**src/rtl/uart_pkg.sv**
```systemverilog
// Shared definitions for the UART receive path: FSM state encoding,
// default frame geometry, mid-bit centre derivation and the bit voter.
package uart_pkg;

    localparam int OVERSAMPLE_DEF = 16;
    localparam int DATA_BITS_DEF  = 8;

    typedef enum logic [2:0] {
        IDLE      = 3'd0,
        START     = 3'd1,
        DATA      = 3'd2,
        STOP      = 3'd3,
        WAIT_IDLE = 3'd4
    } rx_state_e;

    // Phase at which a bit is nominally centred.
    function automatic int center_of(input int oversample);
        return oversample / 2;
    endfunction

    // Two-out-of-three majority used to reject single-sample glitches.
    function automatic logic maj3(input logic a, input logic b, input logic c);
        return (a & b) | (a & c) | (b & c);
    endfunction

endpackage

```
**src/rtl/rx_phase_gen.sv**
```systemverilog
// Oversample phase counter for the UART receiver. Counts baud_en ticks
// within one bit period and decodes the voting window, the decision
// phase and the last phase of the bit.
module rx_phase_gen
    import uart_pkg::*;
#(
    parameter int OVERSAMPLE = OVERSAMPLE_DEF
) (
    input  logic                          clk,
    input  logic                          rst_n,
    input  logic                          baud_en,
    input  logic                          load1,
    input  logic                          run,
    output logic [$clog2(OVERSAMPLE)-1:0] ph,
    output logic                          vote_win,
    output logic                          vote_done,
    output logic                          bit_end
);

    localparam int PH_W   = $clog2(OVERSAMPLE);
    localparam int CENTER = center_of(OVERSAMPLE);

    localparam logic [PH_W-1:0] PH_ZERO  = {PH_W{1'b0}};
    localparam logic [PH_W-1:0] PH_ONE   = PH_W'(1);
    localparam logic [PH_W-1:0] PH_LO    = PH_W'(CENTER - 1);
    localparam logic [PH_W-1:0] PH_HI    = PH_W'(CENTER + 1);
    localparam logic [PH_W-1:0] PH_LAST  = PH_W'(OVERSAMPLE - 1);

    logic [PH_W-1:0] ph_r;

    // Phase advances only on oversample ticks; the detect tick is phase 0,
    // so a fresh frame starts counting from 1. Idle holds the counter at 0.
    always_ff @(posedge clk or negedge rst_n) begin
        if (!rst_n) begin
            ph_r <= PH_ZERO;
        end else if (baud_en) begin
            if (load1) begin
                ph_r <= PH_ONE;
            end else if (run) begin
                ph_r <= (ph_r == PH_LAST) ? PH_ZERO : (ph_r + PH_ONE);
            end else begin
                ph_r <= PH_ZERO;
            end
        end else begin
            ph_r <= ph_r;
        end
    end

    assign ph        = ph_r;
    assign vote_win  = (ph_r >= PH_LO) && (ph_r <= PH_HI);
    assign vote_done = (ph_r == PH_HI);
    assign bit_end   = (ph_r == PH_LAST);

endmodule

```
**src/rtl/uart_rx_ctrl.sv**
```systemverilog
// UART receive controller: synchronizes rx, walks start/data/stop bits
// with a 3-sample majority vote around mid-bit, and delivers one byte per
// frame with a valid pulse or a framing-error pulse.
module uart_rx_ctrl
    import uart_pkg::*;
#(
    parameter int OVERSAMPLE = OVERSAMPLE_DEF,
    parameter int DATA_BITS  = DATA_BITS_DEF
) (
    input  logic                 clk,
    input  logic                 rst_n,
    input  logic                 baud_en,
    input  logic                 rx,
    output logic [DATA_BITS-1:0] data_out,
    output logic                 data_valid,
    output logic                 frame_err,
    output logic                 busy
);

    localparam int PH_W  = $clog2(OVERSAMPLE);
    localparam int IDX_W = $clog2(DATA_BITS);

    localparam logic [IDX_W-1:0] IDX_ZERO = {IDX_W{1'b0}};
    localparam logic [IDX_W-1:0] IDX_ONE  = IDX_W'(1);
    localparam logic [IDX_W-1:0] IDX_LAST = IDX_W'(DATA_BITS - 1);
    localparam logic [PH_W-1:0]  PH_ZERO  = {PH_W{1'b0}};

    // Synchronizer
    logic rx_meta_r;
    logic rx_sync_r;
    logic rx_s;

    // FSM and datapath state
    rx_state_e            state_r, state_s;
    logic [IDX_W-1:0]     idx_r, idx_s;
    logic [2:0]           win_r, win_s;
    logic [DATA_BITS-1:0] shreg_r, shreg_s;
    logic [DATA_BITS-1:0] data_out_r, data_out_s;
    logic                 data_valid_r, data_valid_s;
    logic                 frame_err_r, frame_err_s;
    logic                 busy_r;

    // Phase generator hookup
    logic [PH_W-1:0] ph_s;
    logic            vote_win_s;
    logic            vote_done_s;
    logic            bit_end_s;
    logic            load1_s;
    logic            run_s;
    logic            bit_s;

    // Two-flop synchronizer; resets to the idle line level so reset never
    // looks like a start edge.
    always_ff @(posedge clk or negedge rst_n) begin
        if (!rst_n) begin
            rx_meta_r <= 1'b1;
            rx_sync_r <= 1'b1;
        end else begin
            rx_meta_r <= rx;
            rx_sync_r <= rx_meta_r;
        end
    end

    assign rx_s  = rx_sync_r;
    assign run_s = (state_r != IDLE);

    rx_phase_gen #(
        .OVERSAMPLE (OVERSAMPLE)
    ) u_phase (
        .clk       (clk),
        .rst_n     (rst_n),
        .baud_en   (baud_en),
        .load1     (load1_s),
        .run       (run_s),
        .ph        (ph_s),
        .vote_win  (vote_win_s),
        .vote_done (vote_done_s),
        .bit_end   (bit_end_s)
    );

    // Bit decision: the two earlier window samples plus the live sample.
    assign bit_s = maj3(win_r[1], win_r[0], rx_s);

    // Next-state, voter window, shift register and output pulse logic.
    always_comb begin
        state_s      = state_r;
        idx_s        = idx_r;
        win_s        = win_r;
        shreg_s      = shreg_r;
        data_out_s   = data_out_r;
        data_valid_s = 1'b0;
        frame_err_s  = 1'b0;
        load1_s      = 1'b0;

        if (baud_en) begin
            // Each bit starts with an empty window so no sample from the
            // previous bit can ever take part in a vote.
            if (ph_s == PH_ZERO) begin
                win_s = 3'b000;
            end else if (vote_win_s && (state_r != IDLE)) begin
                win_s = {win_r[1:0], rx_s};
            end else begin
                win_s = win_r;
            end

            case (state_r)
                IDLE: begin
                    if (!rx_s) begin
                        state_s = START;
                        load1_s = 1'b1;
                    end else begin
                        state_s = IDLE;
                    end
                end

                START: begin
                    if (vote_done_s && bit_s) begin
                        // Glitch, not a real start bit.
                        state_s = IDLE;
                    end else if (bit_end_s) begin
                        state_s = DATA;
                        idx_s   = IDX_ZERO;
                    end else begin
                        state_s = START;
                    end
                end

                DATA: begin
                    if (vote_done_s) begin
                        shreg_s = {bit_s, shreg_r[DATA_BITS-1:1]};
                    end else begin
                        shreg_s = shreg_r;
                    end
                    if (bit_end_s) begin
                        if (idx_r == IDX_LAST) begin
                            state_s = STOP;
                        end else begin
                            idx_s = idx_r + IDX_ONE;
                        end
                    end else begin
                        idx_s = idx_r;
                    end
                end

                STOP: begin
                    // Leave at mid-stop-bit so a back-to-back start edge
                    // is seen by IDLE.
                    if (vote_done_s) begin
                        if (bit_s) begin
                            data_out_s   = shreg_r;
                            data_valid_s = 1'b1;
                            state_s      = IDLE;
                        end else begin
                            frame_err_s  = 1'b1;
                            state_s      = WAIT_IDLE;
                        end
                    end else begin
                        state_s = STOP;
                    end
                end

                WAIT_IDLE: begin
                    if (rx_s) begin
                        state_s = IDLE;
                    end else begin
                        state_s = WAIT_IDLE;
                    end
                end

                default: begin
                    state_s = IDLE;
                end
            endcase
        end else begin
            state_s = state_r;
        end
    end

    // FSM, datapath and registered outputs.
    always_ff @(posedge clk or negedge rst_n) begin
        if (!rst_n) begin
            state_r      <= IDLE;
            idx_r        <= IDX_ZERO;
            win_r        <= 3'b000;
            shreg_r      <= {DATA_BITS{1'b0}};
            data_out_r   <= {DATA_BITS{1'b0}};
            data_valid_r <= 1'b0;
            frame_err_r  <= 1'b0;
            busy_r       <= 1'b0;
        end else begin
            state_r      <= state_s;
            idx_r        <= idx_s;
            win_r        <= win_s;
            shreg_r      <= shreg_s;
            data_out_r   <= data_out_s;
            data_valid_r <= data_valid_s;
            frame_err_r  <= frame_err_s;
            busy_r       <= (state_s != IDLE);
        end
    end

    assign data_out   = data_out_r;
    assign data_valid = data_valid_r;
    assign frame_err  = frame_err_r;
    assign busy       = busy_r;

endmodule
```
**config.mk**
```make
export PLATFORM = ihp-sg13g2
export DESIGN_NAME = uart_rx_ctrl
export DESIGN_NICKNAME = d
export VERILOG_FILES = /design/src/rtl/uart_pkg.sv /design/src/rtl/rx_phase_gen.sv /design/src/rtl/uart_rx_ctrl.sv
export SDC_FILE = /design/constraint.sdc
export NUM_CORES = 1
export LEC_CHECK = 0
export BUFFER_PORTS_ARGS = -buffer_cell sg13g2_buf_2
export CAP_MARGIN = 10
export CORE_MARGIN = 20
export CORE_UTILIZATION = 50
export DETAILED_ROUTE_END_ITERATION = 16
export PLACE_DENSITY = 0.83
export SETUP_SLACK_MARGIN = 0.2
export SLEW_MARGIN = 0
export SYNTH_ARGS = -nofsm -noshare
export SYNTH_HDL_FRONTEND = slang
export SYNTH_SLANG_ARGS = --single-unit
```
**constraint.sdc**
```tcl
create_clock -name clk -period 2.5 [get_ports clk]
set_input_delay 0.25 -clock clk [delete_from_list [all_inputs] [get_ports clk]]
set_output_delay 0.25 -clock clk [all_outputs]
set_load 0.01 [all_outputs]
```
==> summary.md, run 1 <==
| Metric | Value |
|---|---|
| CP Capture Type | `flip-flop` |
| Leak | `0.156 uW` |
| Worst Path Required | `2.60 ns` |
| Syn Std Cell Area | `2810 um2` |
| Port bufs | `14` |
| # fillers | `270` |
| Global routing usage on Metal4 | `0` |
| Worst Hold Endpoint | `rx_meta_r` |
| Ys flop type | `dfrbpq_1` |
| Initial core utilization | `0.526` |
| Die Footprint | `13200 um2` |
| GRT overflow | `0` |
| Clock Latency Late Sink | `0.22 ns` |
| Routed length per instance | `23.6 um` |
| Clk slew on worst S/H paths | `0.04 ns` |
| Via count | `1197` |
| Post-DP HPWL | `3340 um` |
| Post-CTS Setup Inserts | `0` |
| Combinational Power Share | `0.177` |
| Net Switching | `319 uW` |
| Most frequent cells in the layout | `dfrbpq_1, inv_1, mux2_1` |
| Nets | `183` |
| Hold/Removal Path Class | `primary input to flip-flop` |
| Chip height | `115 um` |
| Reg2reg path depth | `4` |
| ANT nets after route | `0` |
| Slew @ Worst Pin | `0.355 ns` |
| Drt pass-1 iters | `4` |
| CTS sink count | `33` |
| RSZ-0062 raised after global routing | `false` |
| Largest net degree at the start of global routing | `9` |
| Commonest non-fill, non-tap cell in the layout | `dfrbpq_1` |
| Drt initial violations | `83` |
| Final Setup Violations | `0` |
| Internal Power | `1040 uW` |
| R2r startpoint | `u_phase.ph[3]` |
| Hold_sp | `rx` |
| DP Area | `2950 um2` |
| Synth cell types | `26` |
| Crit Path Class | `flip-flop to flip-flop` |
| Vias in the first global route | `1136` |
| Fmax | `0.788 GHz` |
| Total of max-cap violations | `0` |
| Mean post-synth cell area | `18.9 um2` |
| Synthesized netlist cell count | `149` |
| Largest family of logic cells by synthesized area | `simple AND/OR/NAND/NOR gates` |
| Yosys warns | `1` |
| XOR/XNOR Fraction of Synth Area | `0` |
| Syn Nets | `153` |
| Arrival time worst endpoint | `1.37 ns` |
| H-tree Lvls | `3` |
| CP startpoint | `u_phase.ph[3]` |
| Mux cell area share after synthesis | `0.0968` |
| CTS max path bufs | `2` |
| Metal3 Resource Use GR | `0.0789` |
| DIE WIDTH | `115 um` |
| Synth area leaders | `dfrbpq_1, mux2_1, o21ai_1` |
| Area Overhead vs Synth | `11.0%` |
| Sequential cell area fraction in the yosys report | `0.575` |
| Post-CTS sizing | `0` |
| Fin crit period | `1.27 ns` |
| Multi-input logic area | `1080 um2` |
| CP startpoint kind | `flip-flop` |
| R2r endpoint | `data_out[7]` |
| Layout cell share with drive strength beyond 1 | `0.141` |
| N_taps | `0` |
| Std cell rows | `19` |
| Gp weighted congestion | `0.473` |
| Global-route wire length before repair | `6980 um` |
| Fin Setup TNS | `0 ns` |
| Slew margin rel. | `0.859` |
| Pwr dens | `437 nW/um2` |
| Final Cell Area | `3120 um2` |
| Compound-Gate Fraction of Synth Area | `0.111` |
| Outcome | `complete, no violations` |
| Simple-gate share of the synthesized area | `0.175` |
| Slew Limit Fails | `0` |
| Hold Crit Depth | `2` |
| IO Count | `15` |
| Final Skew | `0.00780 ns` |
| Initial antenna violation count | `0` |
| Tcrit/Tclk final | `0.508` |
| Net Sw Frac | `0.234` |
| Reg area | `1620 um2` |
| Number of vias per cell | `6.51` |
| Num CTS Buffers | `9` |
| DR DRC count | `0` |
| Final hold vios | `0` |
| Max-fanout violation count | `0` |
| Clock Power Share | `0.196` |
| Flops & latches, synth | `33` |
| Hold Buf Count CTS | `0` |
| CTS root buf | `buf_4` |
| Synth area leader | `dfrbpq_1` |
| Post-synth top area share | `0.575` |
| Total wire length | `4350 um` |
| Flop-to-flop setup slack | `1.23 ns` |
| Metal2 Track Usage GR | `0.127` |
| Worst Path Max Fanout | `8` |
| Reg power frac | `0.627` |
| Core footprint | `5340 um2` |
| Antenna cell count | `0` |
| Clock tree from TritonCTS | `done` |
| Gr usage total | `0.0501` |
| Max VDD drop | `0.00384 V` |
| Pwr Total | `1360 uW` |
| GR peak layer | `Metal2` |
| Hold Worst Slack | `0.135 ns` |
-- layout make-up --
type,instances,share of cell area
Inverter,11,0.0192
Multi-Input combinational cell,100,0.345
Clock buffer,9,0.0419
Sequential cell,33,0.518
Timing Repair Buffer,24,0.0640
Clock inverter,7,0.0122
-- per-layer routing --
metal	wire length (um)	up-vias	part of all wire
Metal1	-	612	-
Metal2	2320	546	0.53
Metal3	1900	39	0.44
Metal4	120	0	0.028
Metal5	0	-	0
-- power groups by stage --
stage          Clock, uW  Combinational [uW]  Sequential [uW]
2_1_floorplan          0                 202              848
3_3_place_gp           0                 229              858
3_5_place_dp           0                 238              861
4_1_cts              275                 239              854
5_1_grt              299                 265              860
6_report             267                 241              854
-- state kept, by name (all words and copies together), names as in the netlist --
signal / count
busy: 1
data_out: 8
data_valid: 1
frame_err: 1
idx_r: 3
rx_meta_r: 1
rx_s: 1
shreg_r: 8
state_r: 3
u_phase.ph: 4
win_r: 2
-- Yosys cell counts, types with 2 or more instances --
master     n
dfrbpq_1  33
mux2_1    15
nand2_1   12
inv_1     11
o21ai_1   11
a21oi_1    8
nor2_1     8
nor3_1     8
nand3_1    6
a21o_1     5
nand2b_1   5
nor2b_1    5
a22oi_1    3
buf_1      3
a221oi_1   2
and3_1     2
nand3b_1   2
nand4_1    2
-- worst max-delay path, cell delays in order (launching register included) --
cell and delay, ns:
dfrbpq_1 0.22, buf_1 0.16, nand3_1 0.19, nor3_2 0.34, mux2_1 0.24
-- through the flow --
stage	setup slack, ns	std cells	util
finish	1.23	184	0.584
global route	1.17	184	0.584
CTS	1.24	184	0.584
detailed placement	1.26	168	0.552
global placement	1.32	168	0.552
floorplan	1.44	149	-
-- how the worst max path moves through the flow --
stage | slack (ns) | end | cells past startpoint
floorplan | 1.44 | data_out[0] | 4
global placement | 1.32 | data_out[4] | 4
detailed placement | 1.26 | data_out[7] | 4
CTS | 1.24 | data_out[7] | 4
global route | 1.17 | win_r[0] | 6
finish | 1.23 | data_out[7] | 4
-- cell families (layout without fill, tap and decap cells) --
| logic type | after synthesis | count (layout) |
|---|---|---|
| and+or+nand+nor | 55 | 55 |
| DFF | 33 | 33 |
| muxes | 15 | 15 |
| AOI/OAI and AO/OA | 30 | 30 |
| buffers and inverters | 16 | 51 |
No activity file was read; power rests on OpenSTA's default activity.
==> inputs of run 2 (changes only) <==
--- a/config.mk
+++ b/config.mk
@@ -5,12 +5,13 @@
 export SDC_FILE = /design/constraint.sdc
 export NUM_CORES = 1
 export LEC_CHECK = 0
+export ABC_AREA = 1
 export BUFFER_PORTS_ARGS = -buffer_cell sg13g2_buf_2
 export CAP_MARGIN = 10
 export CORE_MARGIN = 20
 export CORE_UTILIZATION = 50
 export DETAILED_ROUTE_END_ITERATION = 16
-export PLACE_DENSITY = 0.83
+export PLACE_DENSITY = 0.86
 export SETUP_SLACK_MARGIN = 0.2
 export SLEW_MARGIN = 0
 export SYNTH_ARGS = -nofsm -noshare
==> constraint.sdc (replaced) <==
create_clock -name clk -period 1.1 [get_ports clk]
set_input_delay 0.11 -clock clk [delete_from_list [all_inputs] [get_ports clk]]
set_output_delay 0.11 -clock clk [all_outputs]
set_load 0.01 [all_outputs]
==> run 2 against run 1 <==
Synthesized cell count rose by 20%. Sequential cell count stayed put. Utilization grew 5.4 points. Via count up 11%. First-iteration DRC count fell by 6.0%. Largest power group unchanged. Highest routed layer unchanged.
==> summary.md, run 2 <==
| Metric | Value |
|---|---|
| Dpl ws | `0.0816 ns (-1.18 ns)` |
| Chip height | `115 um (about the same)` |
| Fmax | `0.976 GHz (+24%)` |
| Die Footprint | `13200 um2 (about the same)` |
| Core footprint | `5340 um2 (unchanged)` |
| Via count | `1333 (+11%)` |
| Crit Path Class | `flip-flop to flip-flop` |
| Internal Power | `2800 uW (+170%)` |
| Metal3 WL | `1760 um (-7.6%)` |
| CP Capture Type | `flip-flop` |
| Mean post-synth cell area | `15.7 um2 (-17%)` |
| Flop-to-flop setup slack | `0.08 ns (-1.16 ns)` |
| Layout cell share with drive strength beyond 1 | `0.308 (+0.166)` |
| Synth top cells by count | `nand2_1, dfrbpq_1, inv_1` |
| Reg2reg path depth | `6 (+2)` |
| CP startpoint kind | `flip-flop` |
| Flops & latches, synth | `33 (unchanged)` |
| Std cell rows | `19 (unchanged)` |
| Synth area leader | `dfrbpq_1` |
| Total of max-cap violations | `0 (unchanged)` |
| Synthesized netlist cell count | `179 (+20%)` |
| Fin cells | `234 (+27%)` |
| Initial core utilization | `0.526 (-0.000679)` |
| RSZ-0062 raised after global routing | `true` |
| Worst Path Required | `1.20 ns (-1.40 ns)` |
| Slew @ Worst Pin | `0.217 ns (-0.137 ns)` |
| Arrival time worst endpoint | `1.13 ns (-0.24 ns)` |
| Vias in the first global route | `1247 (+9.8%)` |
| Area Overhead vs Synth | `21.4%` |
| Tcrit/Tclk final | `0.932 (+0.424)` |
| Pwr Total | `3780 uW (+180%)` |
| CTS max path bufs | `2 (unchanged)` |
| Initial antenna violation count | `0 (unchanged)` |
| Placed instance count | `202 (+20%)` |
| Antenna cell count | `0 (unchanged)` |
| Pwr dens | `1110 nW/um2 (+150%)` |
| Final hold vios | `0 (unchanged)` |
| Hold/Removal Path Class | `primary input to async pin` |
| Global-route wire length before repair | `7240 um (+3.7%)` |
| GRT overflow | `0 (unchanged)` |
| Max VDD drop | `0.0115 V (+200%)` |
| Clock tree from TritonCTS | `done` |
| Clk slew on worst S/H paths | `0.04 ns (about the same)` |
| Port bufs | `14 (unchanged)` |
| DR DRC count | `0 (unchanged)` |
| Reg power frac | `0.606 (-0.021)` |
| Nets | `233 (+27%)` |
| DIE WIDTH | `115 um (about the same)` |
| Slew Limit Fails | `0 (unchanged)` |
| Max-fanout violation count | `0 (unchanged)` |
| N_taps | `0 (unchanged)` |
| Clock Power Share | `0.159 (-0.037)` |
| Synth cell types | `20 (-23%)` |
| Worst Path Max Fanout | `7 (-1)` |
| Drt initial violations | `78 (-6.0%)` |
| Number of vias per cell | `5.70 (-12%)` |
| Gp weighted congestion | `0.469 (-0.76%)` |
| Leak | `0.140 uW (-10%)` |
| Metal2 WL | `2660 um (+15%)` |
| Combinational Power Share | `0.236 (+0.059)` |
| Largest net degree at the start of global routing | `9 (unchanged)` |
| Outcome | `complete, no violations` |
| Most frequent cell after synthesis | `nand2_1` |
| Commonest non-fill, non-tap cell in the layout | `nand2_1` |
| Yosys warns | `1 (unchanged)` |
| Post-synth top area share | `0.576 (+0.000735)` |
| Drt pass-1 iters | `4 (unchanged)` |
| Synth area leaders | `dfrbpq_1, nand2_1, o21ai_1` |
| Final Util | `0.638 (+0.0540)` |
| IO Count | `15 (unchanged)` |
| Clock Latency Late Sink | `0.22 ns (about the same)` |
| Sequential cell area fraction in the yosys report | `0.576 (+0.000735)` |
| Fin crit period | `1.02 ns (-0.244 ns)` |
| Total wire length | `4690 um (+8.0%)` |
| CTS root buf | `buf_4` |
| DR WL Metal4 | `272 um (+130%)` |
| Slew margin rel. | `0.913 (+0.0548)` |
| ANT nets after route | `0 (unchanged)` |
| Net Sw Frac | `0.259 (+0.0256)` |
| Num CTS Buffers | `9 (unchanged)` |
| H-tree Lvls | `3 (unchanged)` |
| Syn Std Cell Area | `2810 um2 (-0.13%)` |
| Routed length per instance | `20.1 um (-15%)` |
| Worst setup slack after layout | `0.0752 ns (-1.16 ns)` |
| Gr usage total | `0.0516 (+0.00153)` |
| Final Skew | `0.00203 ns (-0.00577 ns)` |
| # fillers | `272 (+0.74%)` |
| Most frequent cells in the layout | `nand2_1, inv_1, dfrbpq_1` |
| Hold Worst Slack | `0.126 ns (-0.00876 ns)` |
| Final Setup Violations | `0 (unchanged)` |
| Post-DP HPWL | `3120 um (-6.5%)` |
| Syn Nets | `183 (+20%)` |
| Net Switching | `979 uW (+210%)` |
| CTS sink count | `33 (unchanged)` |
| Ys flop type | `dfrbpq_1` |
## run 2: cell count changes in the layout (fill, tap and decap cells not counted), moves of 6 or more
cell / delta
nand2_1: +23
inv_1: +10
dfrbpq_1: -7
buf_2: +6
nand2_2: +16
mux2_1: -14
nor3_1: -6
nor2_2: +6
buf_1: +9
o21ai_1: +10
dfrbpq_2: +7
## run 2: metrics by stage
step | instance area [um2] | setup TNS (ns)
global placement | 2960 | 0
finish | 3410 | 0
floorplan | 2810 | 0
CTS | 3330 | 0
detailed placement | 2960 | 0
global route | 3410 | -0.0224
## run 2: cell families after synthesis
logic type / share of synthesized area
flops: 0.576
simple gates: 0.249
buf+inv: 0.0769
mux: 0.00646
compound gates: 0.0917
## run 2: layout make-up
type                    count  area, um2  area share
flip-flops and latches     33       1630       0.478
multi-input cells         116       1070       0.315
repair buffers             43        388       0.114
inverters                  26        151      0.0442
clock buffers               9        131      0.0383
clock inverters             7       38.1      0.0112
## run 2: layer usage
metal	vias up	part of all wire	GRT usage
Metal1	695	-	-
Metal2	577	0.57	0.144
Metal3	61	0.38	0.0716
Metal4	0	0.058	0
Metal5	-	0	0
## run 2: final timing paths
path                               start             to
max                        u_phase.ph[2]    data_out[0]
min                                rst_n    data_out[3]
max reg2reg                u_phase.ph[2]    data_out[0]
min reg2reg                    rx_meta_r           rx_s
max in group asynchronous          rst_n     state_r[0]
min in group clk                 baud_en  u_phase.ph[2]
## run 2: power groups by stage
stage | Sequential (uW) | Combinational [uW] | Clock (uW)
floorplan | 2250 | 491 | 0
global placement | 2260 | 671 | 0
detailed placement | 2280 | 693 | 0
CTS | 2280 | 808 | 614
global route | 2310 | 993 | 665
finish | 2290 | 889 | 598
## run 2: worst max-delay path, cell delays in order (launching register included)
cell	delay (ns)
dfrbpq_2	0.19
nor2_2	0.09
nand2_1	0.10
nor2_2	0.11
nand3_1	0.14
buf_2	0.15
mux2_1	0.13
## run 2: timing repair
action,4_1_cts,5_1_grt
pin swaps,7,4
setup buffers,12,3
endpoints found under the hold margin,1,0
endpoints found under the setup margin,23,26
hold buffers,1,0
gates resized for setup,25,15
==> inputs of run 3 (changes only) <==
--- a/config.mk
+++ b/config.mk
@@ -5,14 +5,14 @@
 export SDC_FILE = /design/constraint.sdc
 export NUM_CORES = 1
 export LEC_CHECK = 0
-export ABC_AREA = 1
+export ABC_AREA = 0
 export BUFFER_PORTS_ARGS = -buffer_cell sg13g2_buf_2
 export CAP_MARGIN = 10
 export CORE_MARGIN = 20
 export CORE_UTILIZATION = 50
 export DETAILED_ROUTE_END_ITERATION = 16
+export GPL_TIMING_DRIVEN = 0
 export PLACE_DENSITY = 0.86
-export SETUP_SLACK_MARGIN = 0.2
 export SLEW_MARGIN = 0
 export SYNTH_ARGS = -nofsm -noshare
 export SYNTH_HDL_FRONTEND = slang
==> run 3 against run 2 <==
The run now ends with setup timing unresolved. First-iteration DRC count grew 62%. Combinational power is 10% lower. Clock skew up 0.0029 ns. Critical path type unchanged.
==> summary.md, run 3 (synthesized netlist as in run 1, its figures left out) <==
| Metric | Value |
|---|---|
| CTS root buf | `buf_4` |
| Pwr Total | `3390 uW (-10%)` |
| R2r endpoint | `idx_r[0]` |
| Gr usage total | `0.0566 (+0.00500)` |
| Max incr delay on CP | `0.21 ns (+0.02 ns)` |
| Chip height | `115 um (about the same)` |
| ANT nets after route | `0 (unchanged)` |
| Slew @ Worst Pin | `0.230 ns (+0.0130 ns)` |
| Area Overhead vs Synth | `22.5%` |
| CP startpoint kind | `flip-flop` |
| Final Skew | `0.00490 ns (+0.00287 ns)` |
| Initial core utilization | `0.526 (+0.000679)` |
| N_taps | `0 (unchanged)` |
| Initial antenna violation count | `0 (unchanged)` |
| Hold_sp | `baud_en` |
| Die Footprint | `13200 um2 (about the same)` |
| GRT overflow | `0 (unchanged)` |
| Slowest CP cell | `dfrbpq_2` |
| Fin crit period | `1.11 ns (+0.0839 ns)` |
| Hold Crit Depth | `4` |
| Total wire length | `5550 um (+18%)` |
| Gp weighted congestion | `0.473 (+0.85%)` |
| Arrival time worst endpoint | `1.20 ns (+0.07 ns)` |
| Tcrit/Tclk final | `1.01 (+0.0763)` |
| Worst Hold Endpoint | `u_phase.ph[2]` |
| R2r startpoint | `u_phase.ph[2]` |
| Vias in the first global route | `1239 (-0.64%)` |
| Drt initial violations | `126 (+62%)` |
| Core footprint | `5340 um2 (unchanged)` |
| CP startpoint | `u_phase.ph[2]` |
| CP Capture Type | `flip-flop` |
| Fmax | `0.902 GHz (-7.6%)` |
| Crit path buffers/inverters | `3 (+2)` |
| Hold/Removal Path Class | `primary input to flip-flop` |
| Clk slew on worst S/H paths | `0.04 ns (about the same)` |
| Std cell rows | `19 (unchanged)` |
| Crit path top cell by count | `buf_1` |
| Leak | `0.139 uW (-0.50%)` |
| Antenna cell count | `0 (unchanged)` |
| Reg2reg path depth | `7 (+1)` |
| Clock Latency Late Sink | `0.22 ns (about the same)` |
| Number of vias per cell | `6.51 (+14%)` |
| Final hold vios | `0 (unchanged)` |
| Drt pass-1 iters | `4 (unchanged)` |
| Commonest non-fill, non-tap cell in the layout | `buf_1` |
| DR DRC count | `0 (unchanged)` |
| Slew margin rel. | `0.908 (-0.00517)` |
| IO Count | `15 (unchanged)` |
| H-tree Lvls | `3 (unchanged)` |
| Flop-to-flop setup slack | `-0.009 ns (-0.08 ns)` |
| Layout cell share with drive strength beyond 1 | `0.231 (-0.0766)` |
| Global-route wire length before repair | `7910 um (+9.2%)` |
| Via count | `1381 (+3.6%)` |
| Worst Path Max Fanout | `4 (-3)` |
| DIE WIDTH | `115 um (about the same)` |
| DR WL Metal4 | `644 um (+140%)` |
| Total of max-cap violations | `0 (unchanged)` |
| Crit Path Class | `flip-flop to flip-flop` |
| Final Util | `0.645 (+0.00679)` |
| Metal2 WL | `2920 um (+9.7%)` |
| Final Setup Violations | `1 (+1)` |
| Most frequent cells in the layout | `buf_1, dfrbpq_1, buf_2` |
| Routed length per instance | `26.2 um (+30%)` |
| Worst Path Required | `1.19 ns (about the same)` |
| Top delay family on crit path | `simple AND/OR/NAND/NOR gates` |
| CTS max path bufs | `2 (unchanged)` |
| Slew Limit Fails | `0 (unchanged)` |
| Pwr dens | `983 nW/um2 (-11%)` |
| Largest net degree at the start of global routing | `9 (unchanged)` |
| Clock tree from TritonCTS | `done` |
| Failing checks | `setup timing` |
| Port bufs | `14 (unchanged)` |
| Post-DP HPWL | `3570 um (+14%)` |
| Num CTS Buffers | `9 (unchanged)` |
| Nets | `211 (-9.4%)` |
| Max-fanout violation count | `0 (unchanged)` |
| Outcome | `complete, but fails checks` |
| Worst setup slack after layout | `-0.00876 ns (-0.0839 ns)` |
| Metal3 WL | `1980 um (+13%)` |
| Critical-path cell list | `buf_1 > and3_2 > nand4_1 > buf_2 > buf_1 > nor2_1 > a21oi_1` |
| Max VDD drop | `0.00863 V (-25%)` |
| CTS sink count | `33 (unchanged)` |
-- run 3: cell type report --
cell class | instances | area, um2
repair buffers | 49 | 461
multi-input cells | 100 | 1100
flip-flops and latches | 33 | 1630
clock buffers | 9 | 131
plain buffers | 3 | 23.6
inverters | 11 | 59.9
clock inverters | 7 | 38.1
fillers | 262 | 1900
-- run 3: worst max path at each step --
stage,endpoint,slack (ns),cells past startpoint
5_1_grt,idx_r[0],-0.05,7
4_1_cts,busy,0.007,6
6_report,idx_r[0],-0.009,7
3_5_place_dp,data_out[5],-0.24,5
2_1_floorplan,data_out[0],0.04,4
3_3_place_gp,data_out[6],-0.08,4
-- run 3: per-layer routing --
| layer | global-route usage | up-vias | part of all wire |
|---|---|---|---|
| Metal3 | 0.0784 | 112 | 0.36 |
| Metal4 | 0.00224 | 0 | 0.12 |
| Metal2 | 0.156 | 601 | 0.53 |
| Metal1 | - | 668 | - |
| Metal5 | 0 | - | 0 |
-- run 3: what timing repair did --
action,CTS,global route
pin swaps,5,11
hold endpoints to repair,1,0
endpoints found under the setup margin,23,22
hold buffers,1,0
setup buffers,2,21
resized for setup,12,13
-- run 3: report_power, final --
| part | total, uW | switching (uW) | internal (uW) |
|---|---|---|---|
| Combinational | 800 | 434 | 366 |
| Sequential | 1970 | 124 | 1850 |
| Clock | 612 | 294 | 318 |
| Total | 3390 | 853 | 2530 |
-- run 3: metrics by stage --
stage	setup WS (ns)	cells	cell area, um2	TNS (ns)	hold WS (ns)
2_1_floorplan	0.0410	149	2810	0	0.161
3_3_place_gp	-0.0829	163	2940	-0.734	0.184
3_5_place_dp	-0.243	174	3020	-3.61	0.192
4_1_cts	0.00747	193	3270	0	0.175
5_1_grt	-0.0516	212	3450	-0.315	0.199
6_report	-0.00876	212	3450	-0.00876	0.190
-- run 3: worst reg2reg max path, delay by kind of cell (launching register included) --
family                 cells  stage delay (ns)
DFF                        1             0.21
and+or+nand+nor            3             0.40
AOI/OAI and AO/OA          1             0.08
buffers and inverters      3             0.30
